--- src/rtl/legv8_pkg.sv ---
// Shared LEGv8 execute-stage definitions: ALUOp codes,
// R-format opcodes, function select and FSM states.
package legv8_pkg;

  localparam logic [1:0] ALUOP_ADD   = 2'b00;
  localparam logic [1:0] ALUOP_CBZ   = 2'b01;
  localparam logic [1:0] ALUOP_RTYPE = 2'b10;

  localparam logic [10:0] OPC_ADD = 11'b10001011000;
  localparam logic [10:0] OPC_SUB = 11'b11001011000;
  localparam logic [10:0] OPC_AND = 11'b10001010000;
  localparam logic [10:0] OPC_ORR = 11'b10101010000;
  localparam logic [10:0] OPC_LSL = 11'b11010011011;
  localparam logic [10:0] OPC_LSR = 11'b11010011010;
  localparam logic [10:0] OPC_MUL = 11'b10011011000;

  typedef enum logic {
    IDLE,
    MUL
  } state_t;

  typedef enum logic [3:0] {
    F_ADD,
    F_SUB,
    F_AND,
    F_ORR,
    F_LSL,
    F_LSR,
    F_MUL,
    F_PASS,
    F_ILL
  } fn_t;

  function automatic fn_t rtype_fn(
    input logic [10:0] opc,
    input logic        mul_en
  );
    fn_t fn;
    case (opc)
      OPC_ADD: fn = F_ADD;
      OPC_SUB: fn = F_SUB;
      OPC_AND: fn = F_AND;
      OPC_ORR: fn = F_ORR;
      OPC_LSL: fn = F_LSL;
      OPC_LSR: fn = F_LSR;
      OPC_MUL: fn = mul_en ? F_MUL : F_ILL;
      default: fn = F_ILL;
    endcase
    return fn;
  endfunction

  function automatic fn_t decode_fn(
    input logic [1:0]  alu_op,
    input logic [10:0] opc,
    input logic        mul_en
  );
    fn_t fn;
    fn = F_ILL;
    unique case (1'b1)
      (alu_op == ALUOP_ADD):   fn = F_ADD;
      (alu_op == ALUOP_CBZ):   fn = F_PASS;
      (alu_op == ALUOP_RTYPE): fn = rtype_fn(opc, mul_en);
      default:                 fn = F_ILL;
    endcase
    return fn;
  endfunction

endpackage

--- src/rtl/ex_stage_pipe_if.sv ---
// ID/EX request and EX/MEM result handshake bundle
// for the LEGv8 execute stage.
interface ex_stage_pipe_if #(
  parameter int DATA_W = 64,
  parameter int TAG_W  = 5
);
  logic              in_valid;
  logic              in_ready;
  logic [1:0]        alu_op;
  logic [10:0]       opcode;
  logic              alu_src;
  logic [DATA_W-1:0] rd_data_1;
  logic [DATA_W-1:0] rd_data_2;
  logic [DATA_W-1:0] sign_ext;
  logic [DATA_W-1:0] pc;
  logic [TAG_W-1:0]  in_tag;
  logic              out_valid;
  logic              out_ready;
  logic [DATA_W-1:0] alu_result;
  logic [DATA_W-1:0] add_result;
  logic              zero;
  logic              illegal;
  logic [TAG_W-1:0]  out_tag;
  logic              busy;

  modport master (
    output in_valid, alu_op, opcode, alu_src,
    output rd_data_1, rd_data_2, sign_ext, pc,
    output in_tag, out_ready,
    input  in_ready, out_valid, alu_result,
    input  add_result, zero, illegal, out_tag, busy
  );

  modport slave (
    input  in_valid, alu_op, opcode, alu_src,
    input  rd_data_1, rd_data_2, sign_ext, pc,
    input  in_tag, out_ready,
    output in_ready, out_valid, alu_result,
    output add_result, zero, illegal, out_tag, busy
  );
endinterface

--- src/rtl/ex_stage_pipe_mul_iter.sv ---
// Radix-2 shift-add multiplier, one multiplier bit per
// clock; done holds once all DATA_W bits are consumed.
module mul_iter #(
  parameter int DATA_W = 64
) (
  input  logic              clk,
  input  logic              rst_n,
  input  logic              start,
  input  logic [DATA_W-1:0] a,
  input  logic [DATA_W-1:0] b,
  output logic              done,
  output logic [DATA_W-1:0] product
);
  localparam int CNT_W = $clog2(DATA_W) + 1;

  logic [DATA_W-1:0] mcand_q;
  logic [DATA_W-1:0] mplier_q;
  logic [DATA_W-1:0] acc_q;
  logic [CNT_W-1:0]  cnt_q;

  assign done    = (cnt_q == CNT_W'(DATA_W));
  assign product = acc_q;

  // bit 0 is consumed on the start edge itself
  always_ff @(posedge clk) begin
    if (!rst_n) begin
      mcand_q  <= '0;
      mplier_q <= '0;
      acc_q    <= '0;
      cnt_q    <= '0;
    end else if (start) begin
      acc_q    <= b[0] ? a : '0;
      mcand_q  <= a << 1;
      mplier_q <= b >> 1;
      cnt_q    <= CNT_W'(1);
    end else if (!done && cnt_q != '0) begin
      if (mplier_q[0]) acc_q <= acc_q + mcand_q;
      mcand_q  <= mcand_q << 1;
      mplier_q <= mplier_q >> 1;
      cnt_q    <= cnt_q + CNT_W'(1);
    end
  end
endmodule

--- src/rtl/ex_stage_pipe.sv ---
// LEGv8 execute stage: single-cycle ALU, branch target
// adder and iterative MUL behind a registered handshake.
module ex_stage_pipe
  import legv8_pkg::*;
#(
  parameter int DATA_W = 64,
  parameter int TAG_W  = 5,
  parameter int MUL_EN = 1
) (
  input logic           clk,
  input logic           rst_n,
  ex_stage_pipe_if.slave bus
);
  localparam int SH_W = $clog2(DATA_W);

  state_t state_q, state_d;
  fn_t    fn;

  logic [DATA_W-1:0] b_op;
  logic [DATA_W-1:0] res_c;
  logic              ill_c;
  logic [DATA_W-1:0] tgt_c;
  logic [DATA_W-1:0] tgt_q;
  logic [TAG_W-1:0]  tag_q;
  logic [DATA_W-1:0] mul_prod;
  logic              mul_done;
  logic              accept;
  logic              is_mul;
  logic              out_free;
  logic              mul_load;

  logic              ov_q;
  logic [DATA_W-1:0] res_q;
  logic [DATA_W-1:0] add_q;
  logic              zero_q;
  logic              ill_q;
  logic [TAG_W-1:0]  otag_q;

  assign fn       = decode_fn(bus.alu_op, bus.opcode,
                              MUL_EN != 0);
  assign b_op     = bus.alu_src ? bus.sign_ext
                                : bus.rd_data_2;
  assign tgt_c    = bus.pc + (bus.sign_ext << 2);
  assign out_free = !ov_q || bus.out_ready;
  assign is_mul   = (fn == F_MUL);
  assign accept   = bus.in_valid && bus.in_ready;
  assign mul_load = (state_q == MUL) && mul_done
                    && out_free;

  assign bus.in_ready   = (state_q == IDLE) && out_free;
  assign bus.busy       = (state_q == MUL);
  assign bus.out_valid  = ov_q;
  assign bus.alu_result = res_q;
  assign bus.add_result = add_q;
  assign bus.zero       = zero_q;
  assign bus.illegal    = ill_q;
  assign bus.out_tag    = otag_q;

  always_comb begin
    res_c = '0;
    ill_c = 1'b0;
    unique case (fn)
      F_ADD:  res_c = bus.rd_data_1 + b_op;
      F_SUB:  res_c = bus.rd_data_1 - b_op;
      F_AND:  res_c = bus.rd_data_1 & b_op;
      F_ORR:  res_c = bus.rd_data_1 | b_op;
      F_LSL:  res_c = bus.rd_data_1 << b_op[SH_W-1:0];
      F_LSR:  res_c = bus.rd_data_1 >> b_op[SH_W-1:0];
      F_PASS: res_c = b_op;
      F_MUL:  res_c = '0;
      default: ill_c = 1'b1;
    endcase
  end

  mul_iter #(
    .DATA_W (DATA_W)
  ) u_mul (
    .clk     (clk),
    .rst_n   (rst_n),
    .start   (accept && is_mul),
    .a       (bus.rd_data_1),
    .b       (b_op),
    .done    (mul_done),
    .product (mul_prod)
  );

  always_comb begin
    state_d = state_q;
    unique case (state_q)
      IDLE: if (accept && is_mul) state_d = MUL;
      MUL:  if (mul_done && out_free) state_d = IDLE;
      default: state_d = IDLE;
    endcase
  end

  always_ff @(posedge clk) begin
    if (!rst_n) begin
      state_q <= IDLE;
      ov_q    <= 1'b0;
      res_q   <= '0;
      add_q   <= '0;
      zero_q  <= 1'b0;
      ill_q   <= 1'b0;
      otag_q  <= '0;
      tag_q   <= '0;
      tgt_q   <= '0;
    end else begin
      state_q <= state_d;
      if (accept && !is_mul) begin
        ov_q   <= 1'b1;
        res_q  <= res_c;
        zero_q <= (res_c == '0);
        ill_q  <= ill_c;
        add_q  <= tgt_c;
        otag_q <= bus.in_tag;
      end else if (mul_load) begin
        ov_q   <= 1'b1;
        res_q  <= mul_prod;
        zero_q <= (mul_prod == '0);
        ill_q  <= 1'b0;
        add_q  <= tgt_q;
        otag_q <= tag_q;
      end else if (bus.out_ready) begin
        ov_q   <= 1'b0;
      end
      // MUL side data captured at acceptance only
      if (accept) begin
        tag_q <= bus.in_tag;
        tgt_q <= tgt_c;
      end
    end
  end
endmodule

--- src/flat_wrapper.sv ---
// flat-port wrapper written by rule: the top's interface ports become plain ports
module ex_stage_pipe_flat import legv8_pkg::*;
#(
  parameter int DATA_W = 64,
  parameter int TAG_W  = 5,
  parameter int MUL_EN = 1
)
  (clk, rst_n, bus_in_valid, bus_alu_op, bus_opcode, bus_alu_src, bus_rd_data_1, bus_rd_data_2, bus_sign_ext, bus_pc, bus_in_tag, bus_out_ready, bus_in_ready, bus_out_valid, bus_alu_result, bus_add_result, bus_zero, bus_illegal, bus_out_tag, bus_busy);
  ex_stage_pipe_if #(.DATA_W(DATA_W), .TAG_W(TAG_W)) bus_i ();
  input logic clk;
  input logic rst_n;
  input wire logic [$bits(bus_i.in_valid)-1:0] bus_in_valid;
  input wire logic [$bits(bus_i.alu_op)-1:0] bus_alu_op;
  input wire logic [$bits(bus_i.opcode)-1:0] bus_opcode;
  input wire logic [$bits(bus_i.alu_src)-1:0] bus_alu_src;
  input wire logic [$bits(bus_i.rd_data_1)-1:0] bus_rd_data_1;
  input wire logic [$bits(bus_i.rd_data_2)-1:0] bus_rd_data_2;
  input wire logic [$bits(bus_i.sign_ext)-1:0] bus_sign_ext;
  input wire logic [$bits(bus_i.pc)-1:0] bus_pc;
  input wire logic [$bits(bus_i.in_tag)-1:0] bus_in_tag;
  input wire logic [$bits(bus_i.out_ready)-1:0] bus_out_ready;
  output wire logic [$bits(bus_i.in_ready)-1:0] bus_in_ready;
  output wire logic [$bits(bus_i.out_valid)-1:0] bus_out_valid;
  output wire logic [$bits(bus_i.alu_result)-1:0] bus_alu_result;
  output wire logic [$bits(bus_i.add_result)-1:0] bus_add_result;
  output wire logic [$bits(bus_i.zero)-1:0] bus_zero;
  output wire logic [$bits(bus_i.illegal)-1:0] bus_illegal;
  output wire logic [$bits(bus_i.out_tag)-1:0] bus_out_tag;
  output wire logic [$bits(bus_i.busy)-1:0] bus_busy;
  assign bus_i.in_valid = bus_in_valid;
  assign bus_i.alu_op = bus_alu_op;
  assign bus_i.opcode = bus_opcode;
  assign bus_i.alu_src = bus_alu_src;
  assign bus_i.rd_data_1 = bus_rd_data_1;
  assign bus_i.rd_data_2 = bus_rd_data_2;
  assign bus_i.sign_ext = bus_sign_ext;
  assign bus_i.pc = bus_pc;
  assign bus_i.in_tag = bus_in_tag;
  assign bus_i.out_ready = bus_out_ready;
  assign bus_in_ready = bus_i.in_ready;
  assign bus_out_valid = bus_i.out_valid;
  assign bus_alu_result = bus_i.alu_result;
  assign bus_add_result = bus_i.add_result;
  assign bus_zero = bus_i.zero;
  assign bus_illegal = bus_i.illegal;
  assign bus_out_tag = bus_i.out_tag;
  assign bus_busy = bus_i.busy;
  ex_stage_pipe #(.DATA_W(DATA_W), .TAG_W(TAG_W), .MUL_EN(MUL_EN)) u_core (.clk(clk), .rst_n(rst_n), .bus(bus_i));
endmodule
--- config.mk ---
export PLATFORM = ihp-sg13g2
export DESIGN_NAME = ex_stage_pipe_flat
export DESIGN_NICKNAME = d
export VERILOG_FILES = /design/src/rtl/legv8_pkg.sv /design/src/rtl/ex_stage_pipe_if.sv /design/src/rtl/ex_stage_pipe_mul_iter.sv /design/src/rtl/ex_stage_pipe.sv /design/src/flat_wrapper.sv
export SDC_FILE = /design/constraint.sdc
export NUM_CORES = 2
export LEC_CHECK = 0
export BUFFER_PORTS_ARGS = -buffer_cell sg13g2_buf_2
export CAP_MARGIN = 20
export CELL_PAD_IN_SITES_DETAIL_PLACEMENT = 0
export CELL_PAD_IN_SITES_GLOBAL_PLACEMENT = 1
export CORE_ASPECT_RATIO = 0.7
export CORE_MARGIN = 18
export CORE_UTILIZATION = 51
export CTS_BUF_LIST = sg13g2_buf_4
export DETAILED_ROUTE_END_ITERATION = 7
export PLACE_DENSITY = 0.92
export REMOVE_ABC_BUFFERS = 1
export SYNTH_ARGS = -nofsm -noshare
export SYNTH_HDL_FRONTEND = slang
export SYNTH_SLANG_ARGS = --single-unit
--- constraint.sdc ---
create_clock -name clk -period 13.55 [get_ports clk]
set_input_delay 2.71 -clock clk [delete_from_list [all_inputs] [get_ports clk]]
set_output_delay 2.71 -clock clk [all_outputs]
set_load 0.01 [all_outputs]
* Word level (Yosys, flattened, before mapping)
Cells that the tools add are included.
Widths: inputs -> output; s select.
** Cells by class
- $add $sub $neg :: 5
- Equality and inequality tests :: 17
- Shift-type cells :: 2
- Multiplexer cells :: 31
- Bitwise logic cells :: 4
- Reductions and logical operators :: 24
** Operators with widths (number)
- $mux 64 :: 11
- $pmux 64 s7 :: 1
- $add 64x64->64 :: 3
- $logic_not 64->1 :: 2
- $mux 63 :: 2
- $eq 11x11->1 const B :: 7
- $and 64x64->64 :: 1
- $or 64x64->64 :: 1
- $shl 64x6->64 :: 1
- $shr 64x6->64 :: 1
- $sub 64x64->64 :: 1
- $pmux 4 s7 :: 1
- $eq 4x3->1 const B :: 4
- $mux 1 :: 12
- $pmux 4 s3 :: 1
- $mux 5 :: 2
- $eq 4x2->1 const B :: 2
- $logic_and 1x1->1 :: 8
- $reduce_or 8->1 :: 1
- $add 7x1->7 const B :: 1
- $eq 7x7->1 const B :: 1
- $reduce_bool 7->1 :: 1
- $reduce_bool 2->1 :: 3
- $eq 4x1->1 const B :: 1
- other kinds (11) :: 14
** Storage, ports and cells
- Bits in registers :: 403
- Input port bits :: 279
- Output and inout port bits :: 138
- Word-level logic and storage cells :: 97

* Depth between registers and ports, before layout
- Depth in word-level cells :: 7
- Gate-level depth with buffers :: 41
- Gate-level depth less buffers :: 30

* Modules after synthesis
From an unflattened synthesis, not the netlist that was laid out.
** Second synthesis, totals
- Cells, all modules :: 7050
- Area, all modules :: 84205.4 um^2
** Modules (own cells, without submodules)
- ex_stage_pipe :: times used 1, cells each 5133, area each 59008.3 um^2, sequential area each 10091.7 um^2
- mul_iter :: times used 1, cells each 1917, area each 25197.1 um^2, sequential area each 9650.8 um^2

* Least setup slack after synthesis
Ideal clock, no wire load.
- Kind :: input to register
- From :: in bus_opcode[7]
- To :: reg u_core.zero_q, in the netlist u_core.bus.zero
- Setup time :: 0.129 ns
- Data arrival time :: 6.820 ns
- Data required time :: 13.421 ns
- Path slack :: 6.601 ns
- Cell stages on the path :: 39
- Path buffers :: 9
- Path through :: buf_8 -> nand3b_1 -> buf_4 -> nor4_2 -> o21ai_1 -> buf_4 -> a221oi_1 -> buf_4 -> buf_16 -> mux2_1 -> a221oi_1 -> buf_4 -> or4_1 -> a22oi_1 -> o21ai_1 -> a221oi_1 -> o21ai_1 -> buf_4 -> [3 not listed] -> o21ai_1 -> buf_4 -> a21oi_2 -> o21ai_1 -> a22oi_1 -> o21ai_1 -> a22oi_1 -> o21ai_1 -> buf_8 -> a21o_2 -> a21o_1 -> a221oi_1 -> or4_1 -> nand3_1 -> a21oi_1 -> o21ai_1 -> nand4_1 -> o21ai_1
** Between the ends
- Longest elaborated chain between the ends :: 7
- Elaborated cells on any way between the ends :: 23
- Those cells by class :: eq/ne (14); mux (4); reduce/logical (5)
** Ends and longest elaborated chain
- start: declaration :: line flat_wrapper.sv:14 : input wire logic [$bits(bus_i.opcode)-1:0] bus_opcode;
- $eq 11x11->1 :: line legv8_pkg.sv:39 : case (opc)
- $pmux 4 s7 (*) :: line legv8_pkg.sv:39
- $pmux 4 s3 (*) :: line legv8_pkg.sv:59 : unique case (1'b1)
- $eq 4x3->1, or another cell as far along :: line ex_stage_pipe.sv:62 : unique case (fn)
- $pmux 64 s7 or $logic_not 1->1 (tied branches) :: line ex_stage_pipe.sv:62, ex_stage_pipe.sv:109
- $logic_not 64->1 or $logic_and 1x1->1 (tied branches) :: line ex_stage_pipe.sv:112, ex_stage_pipe.sv:109
- $mux 1 or $reduce_bool 2->1 (tied branches)
- end signal: assignment :: line ex_stage_pipe.sv:112 : zero_q <= (res_c == '0);
- end signal: assignment :: line ex_stage_pipe.sv:119 : zero_q <= (mul_prod == '0);
- end: declaration :: line ex_stage_pipe.sv:35 : logic zero_q;
Every way passes the cells marked *; elsewhere a longest branch is shown, timed or not.
A chain may end at the register's enable or synchronous reset.

* Worst setup path in the final report
- From :: in bus_opcode[5]
- To :: reg u_core.zero_q, in the netlist u_core.bus.zero
The elaborated chain is that of the path after synthesis.

==> results by group <==
Run status
  • Outcome: finished with violations
  • Failing checks: max-fanout violations

Worst setup path
  • Minimum setup slack among reg-to-reg paths: 7800 ps
  • Worst path required time: 13970 ps
  • CP most frequent cell: buf_1
  • Max stage delay on crit path: 810 ps
  • Reg2reg start: u_core.u_mul.mcand_q[2]$_SDFFE_PN0P_
  • Crit path max fanout: 8
  • Slowest-stage cell, CP: a221oi_1
  • Crit path from: bus_opcode[5]
  • FF-to-FF End: u_core.u_mul.product[63]$_SDFFE_PN0P_
  • Crit start category: input pin
  • R2r worst-path depth: 30
  • Critical Path Sink: u_core.bus.zero$_SDFFE_PN0P_
  • Worst setup path class: in2reg
  • Critical Path AT: 9900 ps
  • Setup crit end kind: flip-flop

Final layout
  • Core Util, Final: 54.6%
  • Share of layout cells above drive strength 1: 7.62%
  • Register area: 19700 um2
  • Final Cell Area: 86400 um2
  • Antenna diodes: 0
  • Filler instances: 9569
  • P&R area growth vs syn: 6.48%
  • Multi-input gate area: 53100 um2
  • Fin nets: 7561

Routing
  • Vias/cell: 6.84
  • Initial drt markers: 4901
  • First-pass DRT Iterations: 6
  • Post-Route WL: 257000 um
  • Antenna-violating nets left: 0
  • Via count: 50041
  • Routed WL per cell: 35.1 um
  • Remaining DRCs: 0

Timing
  • Max-fanout violation count: 1
  • Final-report setup violation count: 0
  • Tmin final: 9490 ps
  • Final-report hold violation count: 0
  • RSZ-0062 raised after global routing: false
  • Final slew viol count: 0
  • Worst rel slew slack: 58.4%
  • Hold WS: 301 ps
  • FMAX: 0.105 GHz
  • Period utilisation layout: 70.0%
  • Setup_tns: 0 ps
  • Clk_skew: 31.9 ps
  • Worst Tran Pin Value: 1040 ps

Clock network
  • CTS Sinks: 403
  • Hold buffer count at CTS: 0
  • Post-CTS Setup Bufs: 0
  • CTS root buf: buf_4
  • Clock transition at path regs: 50 ps
  • H-tree depth: 4
  • CTS resizes: 0
  • Clk buf depth: 3
  • Latest clock arrival within the worst-skew pair: 560 ps
  • CTS tree: built
  • Number of buffers created by CTS: 92

Floorplan
  • DIE AREA: 190000 um2
  • DIE HEIGHT: 370 um
  • Initial core utilization: 51.3%
  • Site Rows: 88
  • Tap cells: 0
  • I/O Pins: 417
  • Die width: 513 um
  • Core ar.: 158000 um2

Min path
  • Hold Crit Class: reg2reg
  • Hold path depth: 2

Synthesis
  • Synth Warn #: 1
  • Post-Syn Area per Cell: 12.1 um2
  • Ys flop type: dfrbpq_1
  • Most area-consuming cells after synthesis: dfrbpq_1 (24%), nor2_1 (7.8%), mux2_1 (7.8%), a21oi_1 (7.7%), o21ai_1 (7.5%)
  • Synth cell types: 38
  • Post-synth top area share: 24.3%
  • Seq/Total Area, Yosys: 24.3%
  • Area leader, netlist: dfrbpq_1
  • FF+latch count, synth: 403
  • Mapped Cells: 6684
  • Count leader, synth: nor2_1
  • Post-synth top cells: nor2_1 (878), nand2_1 (798), buf_1 (772)
  • Synthesized cell area: 81200 um2

GRT
  • Initial antenna violation count: 1
  • Vias in the first global route: 47679
  • Gr usage total: 16.9%
  • Grt total ovfl: 0
  • Global-route wire length before repair: 368000 um
  • Largest net degree at the start of global routing: 17

Power
  • Pint: 2300 uW
  • Comb pwr share: 32.0%
  • Clk network pwr share: 18.2%
  • Sw Share: 32.0%
  • VDD IR-drop max: 0.00171 V
  • Seq pwr share: 49.8%
  • Power per Cell Area: 39.2 nW/um2
  • Pleak: 4.79 uW
  • Switching pwr: 1090 uW

Placement
  • DP Wirelength: 216000 um
  • Placer congestion estimate: 0.843
  • Port Buffers: 416
  • Dpl cell area: 84800 um2

Job
  • Max cap viols: 0
[power by group through the flow]
stage / logic (uW) / registers [uW] / clock network [uW]
finish: 1080 / 1690 / 618
global route: 1130 / 1690 / 671
CTS: 1040 / 1690 / 618
detailed placement: 1030 / 1710 / 0
global placement: 1020 / 1710 / 0
floorplan: 646 / 1710 / 0
[layout by cell type (no fill, tap or decap), types with 10 or more instances in the layout]
| cell type | count |
|---|---|
| mux2_1 | 351 |
| nor2_1 | 878 |
| nand3_1 | 253 |
| buf_4 | 97 |
| dfrbpq_1 | 403 |
| or4_1 | 14 |
| inv_2 | 11 |
| buf_2 | 416 |
| nor4_2 | 10 |
| nand4_1 | 38 |
| a22oi_1 | 98 |
| nand2_1 | 798 |
| xor2_1 | 122 |
| a221oi_1 | 134 |
| tiehi | 403 |
| or2_1 | 64 |
| nor4_1 | 54 |
| and3_1 | 29 |
| inv_1 | 166 |
| nand2b_1 | 66 |
| mux4_1 | 39 |
| a21oi_2 | 10 |
| a21oi_1 | 690 |
| o21ai_1 | 675 |
| nor2b_1 | 77 |
| nor3_1 | 144 |
| a21o_1 | 133 |
| and2_1 | 128 |
| and4_1 | 14 |
| or3_1 | 36 |
| buf_1 | 618 |
| nand3b_1 | 26 |
| xnor2_1 | 310 |
[worst min-delay path by stage]
stage                                        end                          from
global route        u_core.tag_q[2]$_SDFFE_PN0P_  u_core.tag_q[2]$_SDFFE_PN0P_
detailed placement  u_core.tgt_q[0]$_SDFFE_PN0P_  u_core.tgt_q[0]$_SDFFE_PN0P_
finish              u_core.tgt_q[1]$_SDFFE_PN0P_  u_core.tgt_q[1]$_SDFFE_PN0P_
CTS                 u_core.tgt_q[0]$_SDFFE_PN0P_  u_core.tgt_q[0]$_SDFFE_PN0P_
global placement    u_core.tag_q[0]$_SDFFE_PN0P_  u_core.tag_q[0]$_SDFFE_PN0P_
floorplan           u_core.tag_q[0]$_SDFFE_PN0P_  u_core.tag_q[0]$_SDFFE_PN0P_
[state kept, by name, indices dropped and copies added, names as in the netlist]
register               count
u_core.bus.alu_result     64
u_core.u_mul.mcand_q      63
u_core.bus.busy            1
u_core.tag_q               5
u_core.u_mul.product      64
u_core.bus.add_result     64
u_core.tgt_q              64
u_core.bus.out_tag         5
u_core.u_mul.cnt_q         7
u_core.u_mul.mplier_q     63
u_core.bus.out_valid       1
u_core.bus.illegal         1
u_core.bus.zero            1
[metal layers]
layer   routed length [um]  global-route usage, %
Metal5                9770                   1.94
Metal4               21800                   1.24
Metal3              122000                   29.4
Metal2              104000                   35.2
[logic make-up (layout without fill, tap and decap cells)]
logic type | Yosys count | in the layout | share of synthesized area, %
flip-flops | 403 | 403 | 24.3
other | 1 | 403 | 0.00894
multiplexers | 390 | 390 | 9.68
XOR/XNOR | 432 | 432 | 7.72
buffers and inverters | 1078 | 1311 | 10.3
AO/OA/AOI/OAI | 1741 | 1741 | 21.2
AND/OR/NAND/NOR | 2639 | 2639 | 26.8
[layout make-up]
cell class | instances | area share, %
multi-input combinational | 5202 | 61.4
sequential | 403 | 22.8
timing repair buffer | 1034 | 9.56
tie | 403 | 3.38
clock buffer | 97 | 1.63
inverter | 146 | 0.919
clock inverter | 34 | 0.256
[worst max-delay path, delay by kind of cell]
kind                      cells  cell delay [ps]
AOI/OAI and AO/OA             8             2160
xor gates and xnor gates      1              140
buffers and inverters         7             1410
and+or+nand+nor              19             3450
[metrics by stage]
step,total power [uW],std cells,worst slack [ps]
6_report,3390,7319,4060
5_1_grt,3500,7319,3620
4_1_cts,3340,7319,4360
3_5_place_dp,2740,7188,3740
3_3_place_gp,2730,7188,3900
2_1_floorplan,2360,6154,3930
Power figures use the tool's default switching activity.
